<file path="config.mk">
export PLATFORM = ihp-sg13g2
export DESIGN_NAME = console_rx_arbiter_flat
export DESIGN_NICKNAME = d
export VERILOG_FILES = /design/src/rtl/console_rx_arbiter_pkg.sv /design/src/rtl/console_rx_arbiter_if.sv /design/src/rtl/console_rx_arbiter_slot.sv /design/src/rtl/console_rx_arbiter.sv /design/src/flat_wrapper.sv
export SDC_FILE = /design/constraint.sdc
export NUM_CORES = 1
export LEC_CHECK = 0
export BUFFER_PORTS_ARGS = -buffer_cell sg13g2_buf_2
export CORE_UTILIZATION = 30
export CTS_CLUSTER_SIZE = 8
export DETAILED_ROUTE_END_ITERATION = 6
export GPL_TIMING_DRIVEN = 0
export REMOVE_ABC_BUFFERS = 1
export SETUP_SLACK_MARGIN = 0.05
export SYNTH_ARGS = -nofsm -noshare
export SYNTH_HDL_FRONTEND = slang
export SYNTH_SLANG_ARGS = --single-unit
</file>
<file path="constraint.sdc">
create_clock -name clk -period 1.51 [get_ports clk]
set_input_delay 0.0755 -clock clk [delete_from_list [all_inputs] [get_ports clk]]
set_output_delay 0.0755 -clock clk [all_outputs]
set_load 0.02 [all_outputs]
</file>
<file path="src/rtl/console_rx_arbiter_pkg.sv">
// console_mux_pkg: shared state type, tag default and source-id width for the console rx arbiter
package console_mux_pkg;
  localparam int MAX_SRC = 16;
  localparam int SRC_W = $clog2(MAX_SRC);
  localparam logic [7:0] TAG_BASE_DEF = 8'hF0;
  typedef enum logic [1:0] {IDLE, SEND_TAG, SEND_DATA} state_t;
endpackage

</file>
<file path="src/rtl/console_rx_arbiter_if.sv">
// console_rx_arbiter_if: valid/ready byte stream toward the console multiplexer
interface console_rx_arbiter_if #(parameter int DATA_W = 8) ();
  logic              out_valid;
  logic [DATA_W-1:0] out_data;
  logic              out_is_tag;
  logic              out_ready;
  modport master (output out_valid, out_data, out_is_tag, input out_ready);
  modport slave  (input out_valid, out_data, out_is_tag, output out_ready);
endinterface

</file>
<file path="src/rtl/console_rx_arbiter_slot.sv">
// console_rx_slot: one-byte holding slot with rising-edge capture and sticky overrun
module console_rx_slot #(
  parameter int DATA_W = 8
) (
  input  logic              clk,
  input  logic              rst_n,
  input  logic              rx_ready,
  input  logic [DATA_W-1:0] rx_data,
  input  logic              drain,
  input  logic              clr,
  output logic              full,
  output logic [DATA_W-1:0] data,
  output logic              overrun
);
  logic prev, cap_q, cap, store, lost;
  assign cap   = rx_ready & ~prev;
  assign store = cap & (~full | drain);
  assign lost  = cap & full & ~drain;
  // full lags the data write by one cycle, so a refill during drain reappears a cycle later
  always_ff @(posedge clk) begin
    if (!rst_n) begin
      prev    <= 1'b1;
      cap_q   <= 1'b0;
      full    <= 1'b0;
      data    <= '0;
      overrun <= 1'b0;
    end else begin
      prev    <= rx_ready;
      cap_q   <= store;
      data    <= store ? rx_data : data;
      full    <= cap_q | (full & ~drain);
      overrun <= lost | (overrun & ~clr);
    end
  end
endmodule

</file>
<file path="src/rtl/console_rx_arbiter.sv">
// console_rx_arbiter: round-robin merge of uart_rx bytes into one tagged valid/ready stream
module console_rx_arbiter
  import console_mux_pkg::*;
#(
  parameter int         NUM_SRC  = 4,
  parameter int         DATA_W   = 8,
  parameter logic [7:0] TAG_BASE = TAG_BASE_DEF
) (
  input  logic                      clk,
  input  logic                      rst_n,
  input  logic [NUM_SRC-1:0]        rx_ready,
  input  logic [NUM_SRC*DATA_W-1:0] rx_data,
  console_rx_arbiter_if.master      bus,
  output logic [NUM_SRC-1:0]        overrun,
  input  logic [NUM_SRC-1:0]        overrun_clr
);
  localparam logic [SRC_W:0] NS   = (SRC_W+1)'(NUM_SRC);
  localparam logic [SRC_W:0] NONE = {1'b1, {SRC_W{1'b0}}};
  state_t            state, state_nxt;
  logic [SRC_W-1:0]  g, pick, rr_ptr;
  logic [SRC_W:0]    last_src, idx;
  logic              any_full, hs;
  logic [MAX_SRC-1:0] full;
  logic [NUM_SRC-1:0] drain;
  logic [DATA_W-1:0] slot_data [MAX_SRC];

  assign hs = bus.out_valid & bus.out_ready;

  for (genvar i = 0; i < MAX_SRC; i++) begin : g_slot
    if (i < NUM_SRC) begin : g_on
      assign drain[i] = state == SEND_DATA && hs && g == SRC_W'(i);
      console_rx_slot #(.DATA_W(DATA_W)) u_slot (
        .clk     (clk),
        .rst_n   (rst_n),
        .rx_ready(rx_ready[i]),
        .rx_data (rx_data[i*DATA_W +: DATA_W]),
        .drain   (drain[i]),
        .clr     (overrun_clr[i]),
        .full    (full[i]),
        .data    (slot_data[i]),
        .overrun (overrun[i])
      );
    end else begin : g_off
      assign full[i]      = 1'b0;
      assign slot_data[i] = '0;
    end
  end

  // scan downward so the nearest full slot at or after rr_ptr is the last one written
  always_comb begin
    any_full = 1'b0;
    pick     = '0;
    idx      = '0;
    for (int k = NUM_SRC - 1; k >= 0; k--) begin
      idx = {1'b0, rr_ptr} + (SRC_W+1)'(k);
      idx = idx >= NS ? idx - NS : idx;
      if (full[idx[SRC_W-1:0]]) begin
        any_full = 1'b1;
        pick     = idx[SRC_W-1:0];
      end
    end
  end

  always_ff @(posedge clk) begin
    if (!rst_n) begin
      state    <= IDLE;
      g        <= '0;
      last_src <= NONE;
      rr_ptr   <= '0;
    end else begin
      state    <= state_nxt;
      g        <= (state == IDLE && any_full) ? pick : g;
      last_src <= (state == SEND_TAG && bus.out_ready) ? {1'b0, g} : last_src;
      rr_ptr   <= (state == SEND_DATA && bus.out_ready) ? (({1'b0, g} == NS - 1'b1) ? '0 : g + 1'b1) : rr_ptr;
    end
  end

  always_comb begin
    state_nxt = state == IDLE     ? (any_full ? (({1'b0, pick} != last_src) ? SEND_TAG : SEND_DATA) : IDLE) :
                state == SEND_TAG ? (bus.out_ready ? SEND_DATA : SEND_TAG) :
                                    (bus.out_ready ? IDLE : SEND_DATA);
  end

  // the granted slot is frozen while granted, so outputs decode straight from state and g
  always_comb begin
    bus.out_valid  = state != IDLE;
    bus.out_is_tag = state == SEND_TAG;
    bus.out_data   = state == SEND_TAG  ? (DATA_W'(TAG_BASE) | DATA_W'(g)) :
                     state == SEND_DATA ? slot_data[g] : '0;
  end
endmodule

</file>
<file path="src/flat_wrapper.sv">
// flat-port wrapper written by rule: the top's interface ports become plain ports
module console_rx_arbiter_flat import console_mux_pkg::*;
#(
  parameter int         NUM_SRC  = 4,
  parameter int         DATA_W   = 8,
  parameter logic [7:0] TAG_BASE = TAG_BASE_DEF
)
  (clk, rst_n, rx_ready, rx_data, overrun, overrun_clr, bus_out_valid, bus_out_data, bus_out_is_tag, bus_out_ready);
  console_rx_arbiter_if #(.DATA_W(DATA_W)) bus_i ();
  input  logic clk;
  input  logic rst_n;
  input  logic [NUM_SRC-1:0] rx_ready;
  input  logic [NUM_SRC*DATA_W-1:0] rx_data;
  output logic [NUM_SRC-1:0] overrun;
  input  logic [NUM_SRC-1:0] overrun_clr;
  output wire logic [$bits(bus_i.out_valid)-1:0] bus_out_valid;
  output wire logic [$bits(bus_i.out_data)-1:0] bus_out_data;
  output wire logic [$bits(bus_i.out_is_tag)-1:0] bus_out_is_tag;
  input wire logic [$bits(bus_i.out_ready)-1:0] bus_out_ready;
  assign bus_out_valid = bus_i.out_valid;
  assign bus_out_data = bus_i.out_data;
  assign bus_out_is_tag = bus_i.out_is_tag;
  assign bus_i.out_ready = bus_out_ready;
  console_rx_arbiter #(.NUM_SRC(NUM_SRC), .DATA_W(DATA_W), .TAG_BASE(TAG_BASE)) u_core (.clk(clk), .rst_n(rst_n), .rx_ready(rx_ready), .rx_data(rx_data), .bus(bus_i), .overrun(overrun), .overrun_clr(overrun_clr));
endmodule
</file>
Word-level counts from Yosys, hierarchy flattened:

Cells that the tools add are included.

* register bits after elaboration: 63
* word-level logic and storage cells: 144

* multiplexer cells: 32
* add/subtract/negate cells: 8
* reduce and logical (&&, ||, !) cells: 11
* bitwise logic cells: 54
* equality and inequality tests: 6
* order comparisons: 9

Operators by type and width (number)
* $mux W4: 9
* $bmux W8 S4: 1
* $mux W8: 4
* $and A1 B1 Y1: 25
* $lt A4 B5 Y1 const B: 4
* $bmux W1 S4: 4
* $not A1 Y1: 16
* $sub A4 B3 Y4 const B: 4
* $ge A5 B3 Y1 const B: 3
* $mux W2: 6
* $or A1 B1 Y1: 12
* $add A4 B2 Y5 const B: 2
* $eq A4 B2 Y1 const B: 2
* $logic_and A1 B1 Y1: 8
* $mux W1: 8
* $add A4 B1 Y5 const B: 1
* $ge A5 B5 Y1 const B: 1
* $ne A4 B5 Y1: 1
* $not A4 Y5: 1
* $add A4 B1 Y4 const B: 1
* $eq A4 B1 Y1 const B: 1
* $ge A4 B3 Y1 const B: 1
* $logic_not A4 Y1: 1
* $eq A2 B1 Y1 const B: 1
* 3 further kinds: 3

Longest topological paths before layout:

Gate-level depths: netlist of run 1.

* depth after elaboration: 13
* gate-level depth with buffers: 8
* gate-level depth less buffers: 7

Cells and area by module:

Synthesis of run 1 repeated with hierarchy kept, for this count alone.

* cell total of the unflattened synthesis: 330
* area, all modules: 6043.5 µm²

Modules (own cells, without submodules)
* console_rx_slot: cells an instance 50, sequential area each 587.9 µm², times used 4, area an instance 1019.7 µm²
* console_rx_arbiter: cells an instance 130, sequential area each 538.9 µm², times used 1, area an instance 1964.8 µm²

Worst setup path after synthesis of run 1:

No wires, ideal clock.

* path type: flip-flop to flip-flop
* start point: register u_core.rr_ptr[0]
* end point: register u_core.state[0]
* data required time: 1393 ps
* library setup time: 117 ps
* slack: 264 ps
* data arrival time: 1129 ps
* path buffers: 1
* stages on the path, launching flop included: 9
* cells stage by stage: dfrbpq_1 -> buf_16 -> mux2_1 -> and3_1 -> nor4_2 -> a221oi_1 -> mux2_1 -> o21ai_1 -> a21o_1

* word-level cells in the longest chain between the ends: 13

RTL lines
* from (decl): RTL line console_rx_arbiter.sv:20 `logic [SRC_W-1:0] g, pick, rr_ptr;`
* from (signal assigned): RTL line console_rx_arbiter.sv:74 `rr_ptr <= (state == SEND_DATA && bus.out_ready) ? (({1'b0, g} == NS - 1'b1) ? '0 : g + 1'b1) : rr_ptr;`
* $add A4 B2 Y5: RTL line console_rx_arbiter.sv:55 `idx = {1'b0, rr_ptr} + (SRC_W+1)'(k);`
* $sub A4 B3 Y4 / $ge A5 B3 Y1 (equally long branches): RTL line console_rx_arbiter.sv:56 `idx = idx >= NS ? idx - NS : idx;`
* $mux W4: RTL line console_rx_arbiter.sv:56
* $bmux W1 S4: RTL line console_rx_arbiter.sv:57 `if (full[idx[SRC_W-1:0]]) begin`
* $mux W1 (implied by the code): RTL line console_rx_arbiter.sv:57
* $mux W4 (4 in series): RTL line console_rx_arbiter.sv:57
* $ne A4 B5 Y1: RTL line console_rx_arbiter.sv:79 `state_nxt = state == IDLE ? (any_full ? (({1'b0, pick} != last_src) ? SEND_TAG : SEND_DATA) : IDLE) :`
* $mux W2: RTL line console_rx_arbiter.sv:79
* $mux W2 * (2 in series): RTL line console_rx_arbiter.sv:79
* to (signal assigned): RTL line console_rx_arbiter.sv:71 `state <= state_nxt;`
* to (decl): RTL line console_rx_arbiter.sv:19 `state_t state, state_nxt;`

Every way passes the cells marked *; elsewhere a longest branch is shown, timed or not. The select of a mux whose other input is x is not followed.
A chain may end at the register's enable or synchronous reset.

Worst setup path in the final report of run 1:

Ends and elaborated chain as after synthesis.

==> flow_summary.toml, run 1 <==
[placed_design]
io_buffers = 56
place_inst = 441
hpwl_um = 9120
gp_congestion = 0.500

[setup_path]
crit_chain = "buf_8, mux2_1, and3_1, nor4_2, a221oi_1, mux2_1, o21ai_1, a21o_1"
crit_slowest_cell = "dfrbpq_1"
cp_top_family = "compound AO/OA/AOI/OAI gates"
critPathMaxFanout = 8
reg2reg_to = "u_core.state[0]"
crit_path_end_kind = "flop"
r2r_cells = 8
r2r_start = "u_core.rr_ptr[0]"
required_ns = 1.72
critical_path_class = "reg -> reg"
reg2reg_slack_ns = 0.12
start_kind = "flop"
critical_path_arrival_ns = 1.60
cpPeakStageDelay_ns = 0.22
path_common_cell = "mux2_1"
crit_buf_inv = 1

[floorplanning]
initial_core_util_pct = 31.2
core_um2 = 18000
tap_cells = 0
die-height_um = 172
die_w_um = 172
die_area_um2 = 29600
num_io_pins = 57
num_rows = 35

[worst_hold_path]
hp-start = "rx_data[4]"
hp-class = "in -> reg"
hold-path-endpoint = "u_core.g_slot[0].g_on.u_slot.data[4]"
min_path_cells = 3

[detailed_routing]
vias_per_cell = 5.30
wire_per_inst_um = 24.4
ant_nets = 0
drt-total-wl_um = 12500
drt_iter0_markers = 116
firstDrtPassIters = 4
vias = 2716
drc = 0

[clock_tree]
cts_max_level = 4
clkLatencyLatePin_ns = 0.33
cts_inserted_buffers = 17
clock-sinks = 59
cts_tree = "built"
cts-root-buf = "buf_4"
path_clk_slew_ns = 0.03
cts_max_path_buffers = 2

[sta]
max_freq_ghz = 0.719
slew_headroom_pct = 90.1
final.setup.tns_ns = 0
tightest_slew_ns = 0.247
rsz0062_at_grt = "true"
hold_violations = 0
drv_fanout = 1
finalClockSkew_ns = 0.00234
slew_viol_final = 0
fin_hold_ws_ns = 0.0180
finalSetupViolCount = 0
finalCritPeriodShare_pct = 92.1
min_period_ns = 1.39

[synth]
synthSimpleGateAreaFrac_pct = 21.1
synthDistinctLibCells = 34
synthCells = 322
synth-xor-area-share_pct = 0.258
netlist_area_um2 = 5620
avgSynthCellArea_um2 = 17.5
synthMuxAreaShare_pct = 9.68
synth_compound_area_share_pct = 11.7
synth_comb_area_leader = "simple AND/OR/NAND/NOR gates"
synth-seq-cells = 59
yosysSeqAreaShare_pct = 51.4
ys.flop_type = "dfrbpq_1"
synth_warnings = 1

[power_and_ir_drop]
p_switching_w = 0.000694
power_frac_seq_pct = 55.7
power.clock.fraction_pct = 31.9
switching_share_pct = 17.5
internal_power_w = 0.00326
p_comb_share_pct = 12.4
power.density_nw_per_um2 = 505
peakVddDrop_mv = 12.1
power.leakage_nw = 687

[finish]
final_cell_mix = "tiehi (59), buf_2 (58), dfrbpq_1 (56)"
final_common_cell = "tiehi"
drive_above_1_share_pct = 20.1
finalNonFillerCells = 512
final_core_util_pct = 43.4
n_fill_cell = 1082
final_nets = 552
num_antenna_cells = 0
area_growth_pct = 39.2

[grt]
gr-max-usage-layer = "Metal2"
gr-total-overflow = 0
grt.metal4_usage_pct = 0
globalRoutemetal2Util_pct = 15.7
grt_pass1_vias = 2810
grt_max_degree = 17
antenna_found_initial = 0
grt_first_pass_wirelength_um = 19100
metal3_usage_pct = 8.85
track_usage_pct = 5.96

[status]
violations = "fanout limit"
outcome = "finished, violations left"

[run]
drv_cap = 0
==> worst max path at each step <==
stage / depth (start not counted) / start / slack [ns] / end
global route: 10 / u_core.state[1] / 0.01 / u_core.g_slot[2].g_on.u_slot.data[6]
floorplan: 7 / u_core.state[1] / 0.19 / u_core.g_slot[0].g_on.u_slot.data[0]
global placement: 7 / u_core.state[1] / -0.31 / u_core.g_slot[0].g_on.u_slot.data[6]
finish: 8 / u_core.rr_ptr[0] / 0.12 / u_core.state[0]
detailed placement: 9 / u_core.g[0] / -0.50 / u_core.g_slot[2].g_on.u_slot.data[3]
CTS: 9 / u_core.state[1] / 0.06 / u_core.g_slot[3].g_on.u_slot.data[6]
==> power groups by stage <==
stage / clock network [W] / logic [W] / registers, W
floorplan: 0 / 0.000235 / 0.00224
detailed placement: 0 / 0.000394 / 0.00222
CTS: 0.00129 / 0.000471 / 0.00220
finish: 0.00126 / 0.000491 / 0.00220
global route: 0.00136 / 0.000531 / 0.00221
global placement: 0 / 0.000338 / 0.00226
==> metal layers <==
| layer | vias up | routed length [µm] |
|---|---|---|
| Metal5 | - | 0 |
| Metal4 | 0 | 310 |
| Metal3 | 40 | 5000 |
| Metal2 | 1217 | 7190 |
| Metal1 | 1459 | - |
==> layout make-up <==
| type | instances | area, µm² | share of cell area (%) |
|---|---|---|---|
| Timing Repair Buffer | 131 | 1560 | 19.9 |
| Tie cell | 59 | 428 | 5.47 |
| Sequential cell | 59 | 2900 | 37.0 |
| Clock buffer | 17 | 392 | 5.01 |
| Clock inverter | 5 | 27.2 | 0.348 |
| Inverter | 20 | 109 | 1.39 |
| Multi-Input combinational cell | 221 | 2420 | 30.9 |
==> through the flow <==
| stage | worst slack [ns] | area (µm²) | power [W] |
|---|---|---|---|
| 6_report | 0.119 | 7830 | 0.00396 |
| 5_1_grt | 0.0106 | 7830 | 0.00410 |
| 4_1_cts | 0.0609 | 7700 | 0.00396 |
| 3_5_place_dp | -0.501 | 6530 | 0.00262 |
| 3_3_place_gp | -0.309 | 6340 | 0.00259 |
| 2_1_floorplan | 0.195 | 5830 | 0.00247 |
==> registers in the layout, summed over array words and instances, names as in the netlist <==
signal,flops
u_core.last_src,3
u_core.g_slot.g_on.u_slot.cap_q,4
u_core.g_slot.g_on.u_slot.data,32
u_core.state,2
u_core.rr_ptr,4
u_core.g_slot.g_on.u_slot.prev,4
u_core.g_slot.g_on.u_slot.overrun,4
u_core.g,2
u_core.g_slot.g_on.u_slot.full,4
==> repair_timing <==
action / in CTS / in global routing
endpoints found under the hold margin: 39 / 1
setup buffers: 7 / 3
setup endpoints to repair: 47 / 30
pin swaps: 0 / 3
hold buffers: 39 / 1
gates resized for setup: 21 / 17
==> logic make-up after synthesis <==
group | count (synthesis)
simple gates | 134
other cells | 1
flops | 59
buf+inv | 41
mux | 21
xor+xnor | 1
compound gates | 65
==> synthesized netlist by cell type (4+ instances only) <==
cell type   n  share of area [%]
inv_1      20                1.9
a22oi_1     7                1.4
o21ai_1     9                1.5
mux4_1      8                5.4
buf_1      12                1.5
mux2_1     11                3.5
nand2b_1   30                4.8
nand2_1    35                4.5
nor2_1     17                2.2
a21o_1     11                2.5
and3_1      6                1.4
dfrbpq_1   59                 51
a21oi_1    35                5.6
nor2b_2     4               0.90
nor2b_1     5               0.81
nand3_1     6               0.97
buf_2       7                1.1
nor3_1      5               0.81
and2_1     17                2.7
==> worst reg2reg max path: stages (launching register included) <==
cell,delay [ns]
dfrbpq_1,0.22
buf_8,0.11
mux2_1,0.14
and3_1,0.16
nor4_2,0.05
a221oi_1,0.19
mux2_1,0.20
o21ai_1,0.07
a21o_1,0.13
(Power assumes the default switching activity.)
==> inputs of run 2 (changes only) <==
--- a/config.mk
+++ b/config.mk
@@ -10,6 +10,8 @@
 export CTS_CLUSTER_SIZE = 8
 export DETAILED_ROUTE_END_ITERATION = 6
 export GPL_TIMING_DRIVEN = 0
+export MAX_ROUTING_LAYER = Metal4
+export PLACE_DENSITY = 0.59
 export REMOVE_ABC_BUFFERS = 1
 export SETUP_SLACK_MARGIN = 0.05
 export SYNTH_ARGS = -nofsm -noshare
==> constraint.sdc (replaced) <==
create_clock -name clk -period 1.75 [get_ports clk]
set_input_delay 0.0875 -clock clk [delete_from_list [all_inputs] [get_ports clk]]
set_output_delay 0.0875 -clock clk [all_outputs]
set_load 0.02 [all_outputs]
==> run 2 against run 1 <==
- the run still ends with fanout limit unresolved
- critical path depth increased by 1
- clock skew increased by 0.0070 ns
- non-clock buffer count down 9
- power is 14% lower
- hold slack worse by 0.012 ns
- fmax decreased by 11%
- core utilization shrank 1.2 points
- critical endpoint is now u_core.g_slot[1].g_on.u_slot.data[0]
- largest power group unchanged
- routed wire length down 4.7%
==> flow_summary.toml, run 2 (synthesis gave the netlist of run 1 again) <==
[setup_path]
critical_path_arrival_ns = 1.77
crit_path_end_kind = "flop"
crit_slowest_cell = "dfrbpq_1"
required_ns = 1.96
critPathMaxFanout = 8
path_common_cell = "buf_4"
critical_path_class = "reg -> reg"
crit_chain = "buf_4, buf_4, nand4_1, and2_1, nor2b_2, buf_1, buf_2, nand2b_1, a21oi_1"
cpPeakStageDelay_ns = 0.24
start_kind = "flop"

[clock_tree]
clkLatencyLatePin_ns = 0.33
cts-root-buf = "buf_4"
path_clk_slew_ns = 0.03
cts_tree = "built"
cts_inserted_buffers = 17
cts_max_level = 4
clock-sinks = 59
cts_max_path_buffers = 2

[sta]
tightest_slew_ns = 0.265
drv_fanout = 1
hold_violations = 0
final.setup.tns_ns = 0
max_freq_ghz = 0.638
finalClockSkew_ns = 0.00931
min_period_ns = 1.57
slew_headroom_pct = 89.4
setup_slack_ns = 0.184
finalCritPeriodShare_pct = 89.5
rsz0062_at_grt = "false"
finalSetupViolCount = 0
slew_viol_final = 0

[finish]
final_nets = 543
stdcell_area_um2 = 7610
num_antenna_cells = 0
multi_input_area_um2 = 2410
largest_reg_flops = 32
drive_above_1_share_pct = 18.1
n_fill_cell = 1111
area_growth_pct = 35.3
final_cell_mix = "buf_2 (59), dfrbpq_1 (59), tiehi (59)"
regMostFlops = "u_core.g_slot.g_on.u_slot.data"
seq_area_um2 = 2890
finalNonFillerCells = 503

[power_and_ir_drop]
switching_share_pct = 17.4
peakVddDrop_mv = 4.39
power.leakage_nw = 694
power_frac_seq_pct = 56.1
p_switching_w = 0.000588
p_comb_share_pct = 11.7
power.clock.fraction_pct = 32.2
internal_power_w = 0.00279
power.density_nw_per_um2 = 445

[placed_design]
postPlaceCellArea_um2 = 6540
gp_congestion = 0.664
pre_cts_slack_ns = -0.337
io_buffers = 56
place_inst = 443
hpwl_um = 9030

[grt]
gr-max-usage-layer = "Metal2"
gr-total-overflow = 0
antenna_found_initial = 0
track_usage_pct = 8.03
grt_pass1_vias = 2877
grt.metal4_usage_pct = 0
globalRoutemetal2Util_pct = 15.0
grt_max_degree = 17
metal3_usage_pct = 8.86
grt_first_pass_wirelength_um = 18900

[worst_hold_path]
hp-class = "in -> reg"

[detailed_routing]
ant_nets = 0
wire_per_inst_um = 23.7
drt_iter0_markers = 98
vias = 2626
drt-total-wl_um = 11900
firstDrtPassIters = 4
drc = 0
vias_per_cell = 5.22

[run]
drv_cap = 0

[floorplanning]
die-height_um = 172
initial_core_util_pct = 31.2
core_um2 = 18000
num_rows = 35
die_area_um2 = 29600
tap_cells = 0
num_io_pins = 57
die_w_um = 172

[status]
violations = "fanout limit"
outcome = "finished, violations left"
[run 2: metal layers]
metal	vias up	wire [µm]
Metal5	-	0
Metal4	0	157
Metal3	25	4850
Metal2	1155	6910
Metal1	1446	-
[run 2: repair_timing]
item,in CTS,in global routing
cloned,0,0
pin swaps,0,0
setup endpoints to repair,35,11
hold endpoints to repair,32,4
hold buffers,32,4
gates resized for setup,11,2
setup buffers,2,1
[run 2: final timing paths]
check	startpoint	end	slack (ns)	cells after the start
worst max-delay path	u_core.g[0]	u_core.g_slot[1].g_on.u_slot.data[0]	0.18	9
worst min-delay path	bus_out_ready	u_core.last_src[0]	0.006	3
worst max register to register	u_core.g[0]	u_core.g_slot[1].g_on.u_slot.data[0]	0.18	9
worst min register to register	u_core.g_slot[2].g_on.u_slot.data[2]	u_core.g_slot[2].g_on.u_slot.data[2]	0.30	2
[run 2: worst max-delay path, delay by kind of cell, from the launching register on]
kind	cells	cell delay, ns
and+or+nand+nor	4	0.43
DFF	1	0.24
buffers and inverters	4	0.72
AOI/OAI and AO/OA	1	0.05
[run 2: cell type report]
| class | count | share of cell area (%) |
|---|---|---|
| clock buffers | 17 | 5.15 |
| multi-input cells | 221 | 31.6 |
| clock inverters | 5 | 0.358 |
| flip-flops and latches | 59 | 38.0 |
| inverters | 20 | 1.43 |
| repair buffers | 122 | 17.8 |
| tie cells | 59 | 5.63 |
[run 2: per-stage QoR]
stage          util (%)  hold slack (ns)  total power, W
2_1_floorplan         -            0.156         0.00213
3_3_place_gp       35.2            0.258         0.00224
3_5_place_dp       36.3            0.261         0.00226
4_1_cts            41.7          0.00698         0.00340
5_1_grt            42.2          0.00291         0.00350
6_report           42.2          0.00641         0.00338
[run 2: power by group through the flow]
stage	registers [W]	logic [W]	clock network (W)
floorplan	0.00193	0.000202	0
global placement	0.00195	0.000292	0
detailed placement	0.00192	0.000341	0
CTS	0.00190	0.000391	0.00111
global route	0.00190	0.000432	0.00117
finish	0.00190	0.000396	0.00109
